[src/rtl/generic_mul_pipe.sv]
// generic_mul_pipe: LANES-wide pipelined GF(2^BIT_WIDTH) multiplier with valid/ready handshake.
//
// Field arithmetic per lane:
//   BIT_WIDTH 1: GF(2),  product = a & b
//   BIT_WIDTH 2: GF(4),  polynomial basis, reduction polynomial x^2 + x + 1
//   BIT_WIDTH 4: GF(16), polynomial basis, reduction polynomial x^4 + x + 1
//
// Ports:
//   in_clock, in_reset   clock, synchronous active-high reset
//   in_valid, out_ready  upstream handshake (accept = in_valid & out_ready)
//   in_a, in_b           packed operands, lane i at [i*BIT_WIDTH +: BIT_WIDTH]
//   in_square            1: multiply a by itself, in_b ignored
//   out_valid, in_ready  downstream handshake (transfer = out_valid & in_ready)
//   out_c                packed products from the last stage
//   out_count            number of occupied stages
module generic_mul_pipe #(
    parameter int unsigned BIT_WIDTH = 2,
    parameter int unsigned LANES     = 4,
    parameter int unsigned LATENCY   = 2
) (
    input  logic                       in_clock,
    input  logic                       in_reset,
    input  logic                       in_valid,
    output logic                       out_ready,
    input  logic [LANES*BIT_WIDTH-1:0] in_a,
    input  logic [LANES*BIT_WIDTH-1:0] in_b,
    input  logic                       in_square,
    output logic                       out_valid,
    input  logic                       in_ready,
    output logic [LANES*BIT_WIDTH-1:0] out_c,
    output logic [2:0]                 out_count
);

    localparam int unsigned W = LANES * BIT_WIDTH;

    if (!(BIT_WIDTH == 1 || BIT_WIDTH == 2 || BIT_WIDTH == 4)) begin : g_bad_width
        $error("generic_mul_pipe: BIT_WIDTH must be 1, 2 or 4");
    end
    if (LATENCY < 1 || LATENCY > 4) begin : g_bad_latency
        $error("generic_mul_pipe: LATENCY must be in 1..4");
    end
    if (LANES < 1) begin : g_bad_lanes
        $error("generic_mul_pipe: LANES must be >= 1");
    end

    // ------------------------------------------------------------------
    // Per-lane field multipliers (purely combinational, feed stage 0)
    // ------------------------------------------------------------------
    logic [W-1:0] prod;

    for (genvar i = 0; i < LANES; i++) begin : g_lane
        logic [BIT_WIDTH-1:0] a;
        logic [BIT_WIDTH-1:0] b;
        logic [BIT_WIDTH-1:0] c;

        assign a = in_a[i*BIT_WIDTH +: BIT_WIDTH];
        assign b = in_square ? a : in_b[i*BIT_WIDTH +: BIT_WIDTH];

        if (BIT_WIDTH == 1) begin : g_gf2
            assign c = a & b;
        end else if (BIT_WIDTH == 2) begin : g_gf4
            // x^2 folds back as x + 1
            assign c[1] = (a[1] & b[1]) ^ (a[1] & b[0]) ^ (a[0] & b[1]);
            assign c[0] = (a[0] & b[0]) ^ (a[1] & b[1]);
        end else if (BIT_WIDTH == 4) begin : g_gf16
            logic [6:0] p;  // carry-less product before reduction
            assign p[0] = a[0] & b[0];
            assign p[1] = (a[1] & b[0]) ^ (a[0] & b[1]);
            assign p[2] = (a[2] & b[0]) ^ (a[1] & b[1]) ^ (a[0] & b[2]);
            assign p[3] = (a[3] & b[0]) ^ (a[2] & b[1]) ^ (a[1] & b[2]) ^ (a[0] & b[3]);
            assign p[4] = (a[3] & b[1]) ^ (a[2] & b[2]) ^ (a[1] & b[3]);
            assign p[5] = (a[3] & b[2]) ^ (a[2] & b[3]);
            assign p[6] = a[3] & b[3];
            // x^4 = x+1, x^5 = x^2+x, x^6 = x^3+x^2
            assign c[0] = p[0] ^ p[4];
            assign c[1] = p[1] ^ p[4] ^ p[5];
            assign c[2] = p[2] ^ p[5] ^ p[6];
            assign c[3] = p[3] ^ p[6];
        end else begin : g_gf_none
            assign c = '0;
        end

        assign prod[i*BIT_WIDTH +: BIT_WIDTH] = c;
    end

    // ------------------------------------------------------------------
    // Pipeline stages
    // ------------------------------------------------------------------
    logic [LATENCY-1:0] vld_q;
    logic [LATENCY-1:0] vld_d;
    logic [W-1:0]       data_q [LATENCY];
    logic [W-1:0]       data_d [LATENCY];
    logic [LATENCY-1:0] adv;
    logic               accept;
    logic [2:0]         count;

    // A stage advances when the one after it is empty or itself advancing,
    // so bubbles collapse; evaluated from the output end backwards.
    always_comb begin
        adv = '0;
        adv[LATENCY-1] = in_ready;
        for (int k = int'(LATENCY) - 2; k >= 0; k--) begin
            adv[k] = !vld_q[k+1] || adv[k+1];
        end
    end

    // Holding reset forces out_ready low so nothing is accepted meanwhile.
    assign out_ready = !in_reset && (!vld_q[0] || adv[0]);
    assign accept    = in_valid && out_ready;

    always_comb begin
        vld_d  = vld_q;
        data_d = data_q;
        if (accept) begin
            vld_d[0]  = 1'b1;
            data_d[0] = prod;
        end else if (adv[0]) begin
            vld_d[0] = 1'b0;
        end
        // A stage that advances always has its successor loading from it,
        // so downstream stages only ever load or hold.
        for (int k = 1; k < int'(LATENCY); k++) begin
            if (adv[k-1]) begin
                vld_d[k]  = vld_q[k-1];
                data_d[k] = data_q[k-1];
            end
        end
    end

    always_ff @(posedge in_clock) begin
        if (in_reset) begin
            vld_q <= '0;
            for (int k = 0; k < int'(LATENCY); k++) begin
                data_q[k] <= '0;
            end
        end else begin
            vld_q <= vld_d;
            for (int k = 0; k < int'(LATENCY); k++) begin
                data_q[k] <= data_d[k];
            end
        end
    end

    always_comb begin
        count = '0;
        for (int k = 0; k < int'(LATENCY); k++) begin
            count = count + {2'b00, vld_q[k]};
        end
    end

    assign out_valid = vld_q[LATENCY-1];
    assign out_c     = data_q[LATENCY-1];
    assign out_count = count;

endmodule

[config.mk]
export PLATFORM = ihp-sg13g2
export DESIGN_NAME = generic_mul_pipe
export DESIGN_NICKNAME = d
export VERILOG_FILES = /design/src/rtl/generic_mul_pipe.sv
export SDC_FILE = /design/constraint.sdc
export NUM_CORES = 1
export LEC_CHECK = 0
export ABC_AREA = 1
export BUFFER_PORTS_ARGS = -buffer_cell sg13g2_buf_2
export CORE_ASPECT_RATIO = 0.7
export CORE_UTILIZATION = 37
export CTS_CLUSTER_SIZE = 8
export DETAILED_ROUTE_END_ITERATION = 12
export PLACE_DENSITY_LB_ADDON = 0.2
export SLEW_MARGIN = 30
export SYNTH_ARGS = -nofsm -noshare
export SYNTH_HDL_FRONTEND = slang
export SYNTH_SLANG_ARGS = --single-unit
[constraint.sdc]
create_clock -name in_clock -period 1.1 [get_ports in_clock]
set_input_delay 0.275 -clock in_clock [delete_from_list [all_inputs] [get_ports in_clock]]
set_output_delay 0.275 -clock in_clock [all_outputs]
set_load 0.02 [all_outputs]
==> results.json, run 1 <==
{
  "cts_buffers": 5,
  "die_h_um": 98.5,
  "swShare_pct": 18.2,
  "final_hold_viol_count": 0,
  "via_per_inst": 4.90,
  "path_buf_inv": 2,
  "area_delta_synth_final_pct": 18.1,
  "stdcell_area_um2": 2510,
  "final_cell_count_no_fill": 202,
  "wl_per_cell_um": 17.8,
  "leakagePower_nw": 194,
  "drv_fanout": 0,
  "drtPass1Iterations": 4,
  "syn_area_um2": 2130,
  "power_density_nw_per_um2": 580,
  "dieArea_um2": 12400,
  "grt_antenna_before_repair": 0,
  "startpoint_type": "register",
  "first_global_vias": 1056,
  "place_area_um2": 2430,
  "switching_power_uw": 266,
  "dpl.hpwl_mm": 3.14,
  "cp.arrival_ns": 0.71,
  "dp_cells": 195,
  "pwr-share-comb_pct": 13.3,
  "cp_max_fo": 5,
  "yosys_warnings": 1,
  "yosysSeqAreaShare_pct": 41.4,
  "hold_ws_ns": 0.291,
  "r2r_slack_ns": 0.18,
  "fillers": 348,
  "cts_tree": "built",
  "dp_slack_ns": 0.0629,
  "postSynthCellCount": 150,
  "power_frac_seq_pct": 65.1,
  "p_int_mw": 1.19,
  "start_util_pct": 39.0,
  "via_count": 990,
  "layout_common_cells": "buf_2, nand2_1, a21oi_1",
  "clockBufferDepth": 2,
  "final_nets": 223,
  "grt_setup_unrepaired": "false",
  "drtAntennaViolNets": 0,
  "core_um2": 5460,
  "n_tap_cell": 0,
  "worstSetupPathType": "register to output pin",
  "final_common_cell": "buf_2",
  "drive_above_1_share_pct": 26.7,
  "holdBufCountCts": 0,
  "finalClockSkew_ns": 0.00228,
  "gp_congestion": 0.506,
  "cp-end-kind": "output pin",
  "post_cts_resized": 0,
  "worstPathRequired_ns": 0.82,
  "cts.clk_slew.worst_paths_ns": 0.04,
  "slew_headroom_pct": 93.8,
  "grt_max_degree": 9,
  "period_needed_ns": 0.984,
  "die_x_um": 126,
  "clock_sinks": 18,
  "ys_seq_elements": 18,
  "drt_iter0_markers": 58,
  "max_freq_mhz": 1020,
  "drv_slew": 0,
  "n_antenna_cell": 0,
  "crit_chain": "nand2_1 > inv_1 > a21oi_1 > buf_2",
  "htreeDepth": 2,
  "irDropWorstVdd_uv": 3920,
  "grt_usage_pct": 4.41,
  "syn_avg_cell_area_um2": 14.2,
  "setup_viol": 0,
  "worstSkewPairLatency_ns": 0.18,
  "worstMarginPinSlew_ns": 0.156,
  "period_share_pct": 89.4,
  "fin_tns_setup_ns": 0,
  "io_pins": 34,
  "row_count": 16,
  "critPathTopFamily": "flip-flops",
  "max-cap-violations": 0,
  "cts_root_buf": "buf_4",
  "grt_pass1_wl_mm": 6.15,
  "pwr-share-clk_pct": 21.6,
  "setup_ws_ns": 0.116,
  "port-buffer-count": 32,
  "critPathSlowestCell": "dfrbpq_1",
  "wl_mm": 3.59,
  "cts.repair_timing.setup_buffer_count": 0,
  "synthDistinctLibCells": 24,
  "grt-ovfl-total": 0,
  "hp-class": "register to register",
  "critPathMaxStageDelay_ns": 0.24,
  "route.detailed.drc": 0,
  "status": "finished, final reports clean"
}
flip-flops by register name, indices dropped and copies added (netlist names):
register	count
data_q	8
out_c	8
vld_q	2
cell usage after synthesis, drive strengths merged:
master  instances  area (µm²)
nand2b          6        76.2
xnor2           3        43.5
tiehi           1        7.26
buf            15         210
nor2           13        98.0
tielo           1        7.26
dfrbpq         18         882
a21oi          22         210
xor2            5        72.6
nand2          32         250
inv            16         107
nand3           7        63.5
o21ai          11        99.8
through the flow:
stage                     utilization [%]  total power, mW
after floorplan                         -             1.10
after detailed placement             44.5             1.15
final                                46.0             1.46
after global placement               44.5             1.15
after global routing                 46.0             1.53
after CTS                            46.0             1.47
logic make-up (layout without fill, tap and decap cells):
| kind of cell | count (synthesis) | in the layout | share of synthesized area (%) |
|---|---|---|---|
| flip-flops | 18 | 18 | 41.4 |
| XOR/XNOR | 8 | 8 | 5.46 |
| other | 2 | 19 | 0.682 |
| AO/OA/AOI/OAI | 33 | 33 | 14.6 |
| buffers and inverters | 31 | 66 | 14.9 |
| AND/OR/NAND/NOR | 58 | 58 | 22.9 |
worst reg2reg max path: stages (launching register included):
cell      delay, ns
dfrbpq_1       0.24
nand3_1        0.13
nand3_1        0.10
buf_8          0.10
buf_1          0.10
nand2_2        0.06
a21oi_2        0.07
power groups by stage:
| stage | registers, mW | clock network, mW | logic, mW |
|---|---|---|---|
| after floorplan | 0.954 | 0 | 0.142 |
| after global placement | 0.957 | 0 | 0.189 |
| after detailed placement | 0.959 | 0 | 0.195 |
| after CTS | 0.949 | 0.329 | 0.195 |
| after global routing | 0.951 | 0.358 | 0.219 |
| final | 0.949 | 0.315 | 0.193 |
path summary, 6_finish.rpt:
path / start / endpoint / cells past startpoint
worst max-delay path: vld_q[1] / out_ready / 4
worst min-delay path: data_q[8] / out_c[0] / 2
worst max register to register: vld_q[1] / data_q[13] / 6
worst min register to register: data_q[8] / out_c[0] / 2
metal layers:
metal	track usage [%]	vias up	wire [µm]
Metal1	-	567	-
Metal2	11.6	417	1990
Metal3	6.72	6	1590
Metal4	0	0	8
Metal5	0	-	0
cell type report:
| cell class | instances | area [µm²] | area share (%) |
|---|---|---|---|
| multi-input cells | 99 | 914 | 36.4 |
| flip-flops and latches | 18 | 882 | 35.1 |
| repair buffers | 43 | 388 | 15.5 |
| tie cells | 19 | 138 | 5.49 |
| inverters | 16 | 107 | 4.26 |
| clock buffers | 5 | 72.6 | 2.89 |
| clock inverters | 2 | 10.9 | 0.433 |
(Power assumes the default switching activity.)
==> inputs of run 2 (changes only) <==
ABC_AREA = default   (was 1)
==> run 2 against run 1 <==
Sequential share of layout area is the same; maximum frequency shrank 4.4%; worst setup slack lost 0.045 ns; critical endpoint unchanged; largest cell class unchanged; highest routed layer unchanged.
==> results.json, run 2 <==
{
  "status": "finished, final reports clean",
  "clockBufferDepth": 2,
  "stdcell_area_um2": 2510,
  "synth_top_cell_by_area": "dfrbpq_1",
  "cp.arrival_ns": 0.75,
  "synth_flop_cell": "dfrbpq_1",
  "finalClockSkew_ns": 0.00505,
  "wl_metal4_um": 69,
  "final_hold_viol_count": 0,
  "yosysSeqAreaShare_pct": 41.5,
  "cp_max_fo": 5,
  "yosys_warnings": 1,
  "rr_worst_depth": 5,
  "synth_area_leaders": "dfrbpq_1, a21oi_1, nor2b_1",
  "wl_mm": 3.86,
  "die_h_um": 98.4,
  "cts_tree": "built",
  "hold_start": "in_reset",
  "setup_viol": 0,
  "port-buffer-count": 32,
  "n_tap_cell": 0,
  "route.detailed.drc": 0,
  "metal3_length_mm": 1.52,
  "grt_usage_pct": 4.58,
  "gp_congestion": 0.489,
  "ff_latch_area_um2": 882,
  "r2r_slack_ns": 0.15,
  "start_util_pct": 38.9,
  "worstMarginPinSlew_ns": 0.149,
  "power_density_nw_per_um2": 588,
  "cts_root_buf": "buf_4",
  "fin_tns_setup_ns": 0,
  "r2r-start": "vld_q[1]",
  "final_nets": 219,
  "via_count": 1034,
  "first_global_vias": 1067,
  "leakagePower_nw": 194,
  "metal2_length_mm": 2.27,
  "dieArea_um2": 12400,
  "startpoint_type": "register",
  "worstSetupPathType": "register to output pin",
  "irDropWorstVdd_uv": 2690,
  "cts_buffers": 5,
  "final_common_cell": "buf_2",
  "place_area_um2": 2430,
  "period_share_pct": 93.6,
  "syn_area_um2": 2120,
  "period_needed_ns": 1.03,
  "layout_common_cells": "buf_2, a21oi_1, nand2_1, dfrbpq_1, tiehi",
  "total_power_mw": 1.48,
  "drv_slew": 0,
  "grt_setup_unrepaired": "false",
  "max-cap-violations": 0,
  "dp_slack_ns": 0.0215,
  "htreeDepth": 2,
  "synthDistinctLibCells": 23,
  "worstSkewPairLatency_ns": 0.19,
  "cts.repair_timing.setup_buffer_count": 0,
  "fillers": 343,
  "multi_input_area_um2": 1030,
  "grt_pass1_wl_mm": 6.36,
  "wl_per_cell_um": 19.5,
  "grt-ovfl-total": 0,
  "drive_above_1_share_pct": 20.2,
  "synth_commonest_cells": "a21oi_1, dfrbpq_1, nand2_1",
  "drv_fanout": 0,
  "grt_antenna_before_repair": 0,
  "cts.clk_slew.worst_paths_ns": 0.04,
  "hp-class": "input port to register",
  "core_um2": 5460,
  "syn_avg_cell_area_um2": 14.3,
  "clock_sinks": 18,
  "drtAntennaViolNets": 0,
  "ys_seq_elements": 18,
  "die_x_um": 126,
  "io_pins": 34,
  "worstPathRequired_ns": 0.82,
  "dpl.hpwl_mm": 3.14,
  "max_freq_mhz": 972,
  "worstReg2RegEnd": "data_q[9]",
  "setup_ws_ns": 0.0709,
  "synth.top_cell.area_share_pct": 41.5,
  "n_antenna_cell": 0,
  "cp-end-kind": "output pin",
  "drt_iter0_markers": 50,
  "postSynthCellCount": 149,
  "min_to": "out_c[3]",
  "whs_path_depth": 2,
  "holdBufCountCts": 0,
  "drtPass1Iterations": 4,
  "via_per_inst": 5.22,
  "row_count": 16,
  "grt_max_degree": 9,
  "slew_headroom_pct": 94.0,
  "area_delta_synth_final_pct": 18.3
}
==> run 2: per-layer routing <==
metal	up-vias	global-route usage [%]	share of wire, %
Metal3	19	6.86	39
Metal5	-	0	0
Metal2	430	12.3	59
Metal1	585	-	-
Metal4	0	0	1.8
==> run 2: cell families after synthesis <==
| family | count (synthesis) | synth area share (%) |
|---|---|---|
| AO/OA/AOI/OAI | 41 | 18.6 |
| buffers and inverters | 20 | 9.74 |
| multiplexers | 1 | 0.854 |
| AND/OR/NAND/NOR | 66 | 27.9 |
| other | 2 | 0.683 |
| XOR/XNOR | 1 | 0.683 |
| flip-flops | 18 | 41.5 |
==> run 2: what timing repair did <==
action | 4_1_cts | 5_1_grt
endpoints found under the hold margin | 0 | 0
setup endpoints to repair | 0 | 1
resized for setup | 0 | 1
==> run 2: worst max-delay path by stage <==
stage	from	end	cells past startpoint
final	vld_q[1]	out_ready	3
after global routing	vld_q[1]	out_ready	3
after CTS	vld_q[1]	out_ready	3
after detailed placement	in_ready	data_q[9]	6
after global placement	in_ready	data_q[14]	6
after floorplan	in_ready	data_q[10]	7
==> run 2: stage by stage <==
stage               instances  util [%]  hold WS [ns]
floorplan                 166         -         0.267
global placement          191      44.4         0.283
detailed placement        191      44.4         0.284
CTS                       198      46.0         0.227
global route              198      46.0         0.225
finish                    198      46.0         0.230
==> run 2: power breakdown <==
part           internal (mW)  total (mW)  switching, mW
registers              0.937       0.953         0.0159
clock network          0.172       0.328          0.155
logic                 0.0909       0.196          0.105
total                   1.20        1.48          0.277
==> run 2: critical path, stage by stage (launching register included) <==
cell and delay (ns):
dfrbpq_1 0.24, nor2b_2 0.15, a21oi_1 0.07, buf_2 0.11
==> run 2: final cells by class <==
class | count | share of cell area (%)
multi-input combinational | 109 | 40.8
clock buffer | 5 | 2.89
clock inverter | 2 | 0.433
inverter | 4 | 0.866
timing repair buffer | 41 | 14.4
sequential | 18 | 35.1
tie | 19 | 5.49
==> inputs of run 3 (changes only) <==
BUFFER_PORTS_ARGS = default   (was -buffer_cell sg13g2_buf_2)
DONT_BUFFER_PORTS = 1   (was default)
==> run 3 against run 2 <==
Sequential cell count unchanged; count of clock-buffer cells in the layout unchanged; worst setup slack better by 0.028 ns; critical path depth unchanged; largest power group unchanged; clock power down 2%; total power down 4.7%; final area down 12%.
==> results.json, run 3 (same netlist as run 2, synthesis figures left out) <==
{
  "via_count": 970,
  "grt_setup_unrepaired": "false",
  "clock_sinks": 18,
  "final_hold_viol_count": 0,
  "die_h_um": 98.4,
  "via_per_inst": 5.84,
  "first_global_vias": 944,
  "setup_ws_ns": 0.0987,
  "cp_max_fo": 5,
  "drtAntennaViolNets": 0,
  "cp-endpoint": "out_ready",
  "cts_root_buf": "buf_4",
  "period_share_pct": 91.0,
  "drive_above_1_share_pct": 4.82,
  "startpoint_type": "register",
  "drv_slew": 0,
  "core_um2": 5460,
  "holdBufCountCts": 0,
  "gp_congestion": 0.495,
  "r2r-start": "vld_q[1]",
  "cts_tree": "built",
  "wl_mm": 3.72,
  "die_x_um": 126,
  "cp-end-kind": "output pin",
  "max_freq_mhz": 999,
  "worstReg2RegEnd": "data_q[14]",
  "slew_headroom_pct": 90.9,
  "io_pins": 34,
  "worstSkewPairLatency_ns": 0.18,
  "drtPass1Iterations": 4,
  "layout_common_cells": "a21oi_1, nand2_1, dfrbpq_1, tiehi, nor2b_1",
  "hp-class": "input port to register",
  "cp.arrival_ns": 0.73,
  "irDropWorstVdd_uv": 4050,
  "final_cell_count_no_fill": 166,
  "cts_buffers": 5,
  "grt_pass1_wl_mm": 5.72,
  "dieArea_um2": 12400,
  "final_nets": 187,
  "dp_slack_ns": 0.104,
  "max-cap-violations": 0,
  "cts.clk_slew.worst_paths_ns": 0.04,
  "clockBufferDepth": 2,
  "dpl.hpwl_mm": 3.02,
  "grt-ovfl-total": 0,
  "status": "finished, final reports clean",
  "rr_worst_depth": 5,
  "startpoint": "vld_q[1]",
  "worstMarginPinSlew_ns": 0.227,
  "drv_fanout": 0,
  "wl_per_cell_um": 22.4,
  "fin_tns_setup_ns": 0,
  "n_tap_cell": 0,
  "r2r_slack_ns": 0.18,
  "power_density_nw_per_um2": 633,
  "worstPathRequired_ns": 0.82,
  "port-buffer-count": 0,
  "grt_antenna_before_repair": 0,
  "worstSetupPathType": "register to output pin",
  "area_delta_synth_final_pct": 4.61,
  "dp_cells": 157,
  "leakagePower_nw": 210,
  "fillers": 345,
  "route.detailed.drc": 0,
  "start_util_pct": 38.9,
  "finalClockSkew_ns": 0.00260,
  "htreeDepth": 2,
  "ff_latch_area_um2": 882,
  "drt_iter0_markers": 40,
  "period_needed_ns": 1.00,
  "setup_viol": 0,
  "row_count": 16,
  "grt_usage_pct": 4.21,
  "multi_input_area_um2": 1030,
  "n_antenna_cell": 0,
  "grt_max_degree": 21
}
run 3: worst min path at each step:
stage / from / end / cells after the start / slack [ns]
after floorplan: out_c[6] / out_c[6] / 2 / 0.27
after global placement: data_q[10] / data_q[10] / 2 / 0.29
after detailed placement: data_q[13] / out_c[5] / 2 / 0.28
after CTS: in_reset / out_c[2] / 1 / 0.14
after global routing: in_reset / vld_q[1] / 1 / 0.13
final: in_reset / out_c[2] / 1 / 0.14
run 3: repair_timing:
item | CTS | global route
setup endpoints to repair | 1 | 1
gates resized for setup | 1 | 0
cloned | 0 | 0
hold endpoints to repair | 0 | 0
pin swaps | 0 | 0
setup buffers | 0 | 2
run 3: layout make-up:
class | count | share of cell area, %
Timing Repair Buffer | 9 | 3.27
Clock buffer | 5 | 3.27
Sequential cell | 18 | 39.7
Tie cell | 19 | 6.20
Inverter | 4 | 0.980
Clock inverter | 2 | 0.490
Multi-Input combinational cell | 109 | 46.1
run 3: metal layers:
metal   global-route usage, %  vias up  wire, µm
Metal4                      0        0        76
Metal2                   11.4      432      2160
Metal1                      -      523         -
Metal5                      0        -         0
Metal3                   6.20       15      1480
run 3: where the power goes:
group          switching (mW)  internal, mW  total [mW]
registers              0.0252         0.938       0.963
clock network           0.148         0.172       0.321
logic                  0.0620        0.0622       0.124
total                   0.235          1.17        1.41
run 3: through the flow:
stage | power [mW] | area, µm² | utilization (%) | hold WS [ns]
6_report | 1.41 | 2220 | 40.7 | 0.141
3_3_place_gp | 1.09 | 2120 | 38.9 | 0.291
4_1_cts | 1.42 | 2210 | 40.5 | 0.141
3_5_place_dp | 1.10 | 2120 | 38.9 | 0.284
5_1_grt | 1.47 | 2220 | 40.7 | 0.134
2_1_floorplan | 1.09 | 2250 | - | 0.267
run 3: worst max-delay path: stages (launching register included):
cell and delay (ns):
dfrbpq_1 0.23, nor2b_2 0.15, a21oi_1 0.07, buf_4 0.10
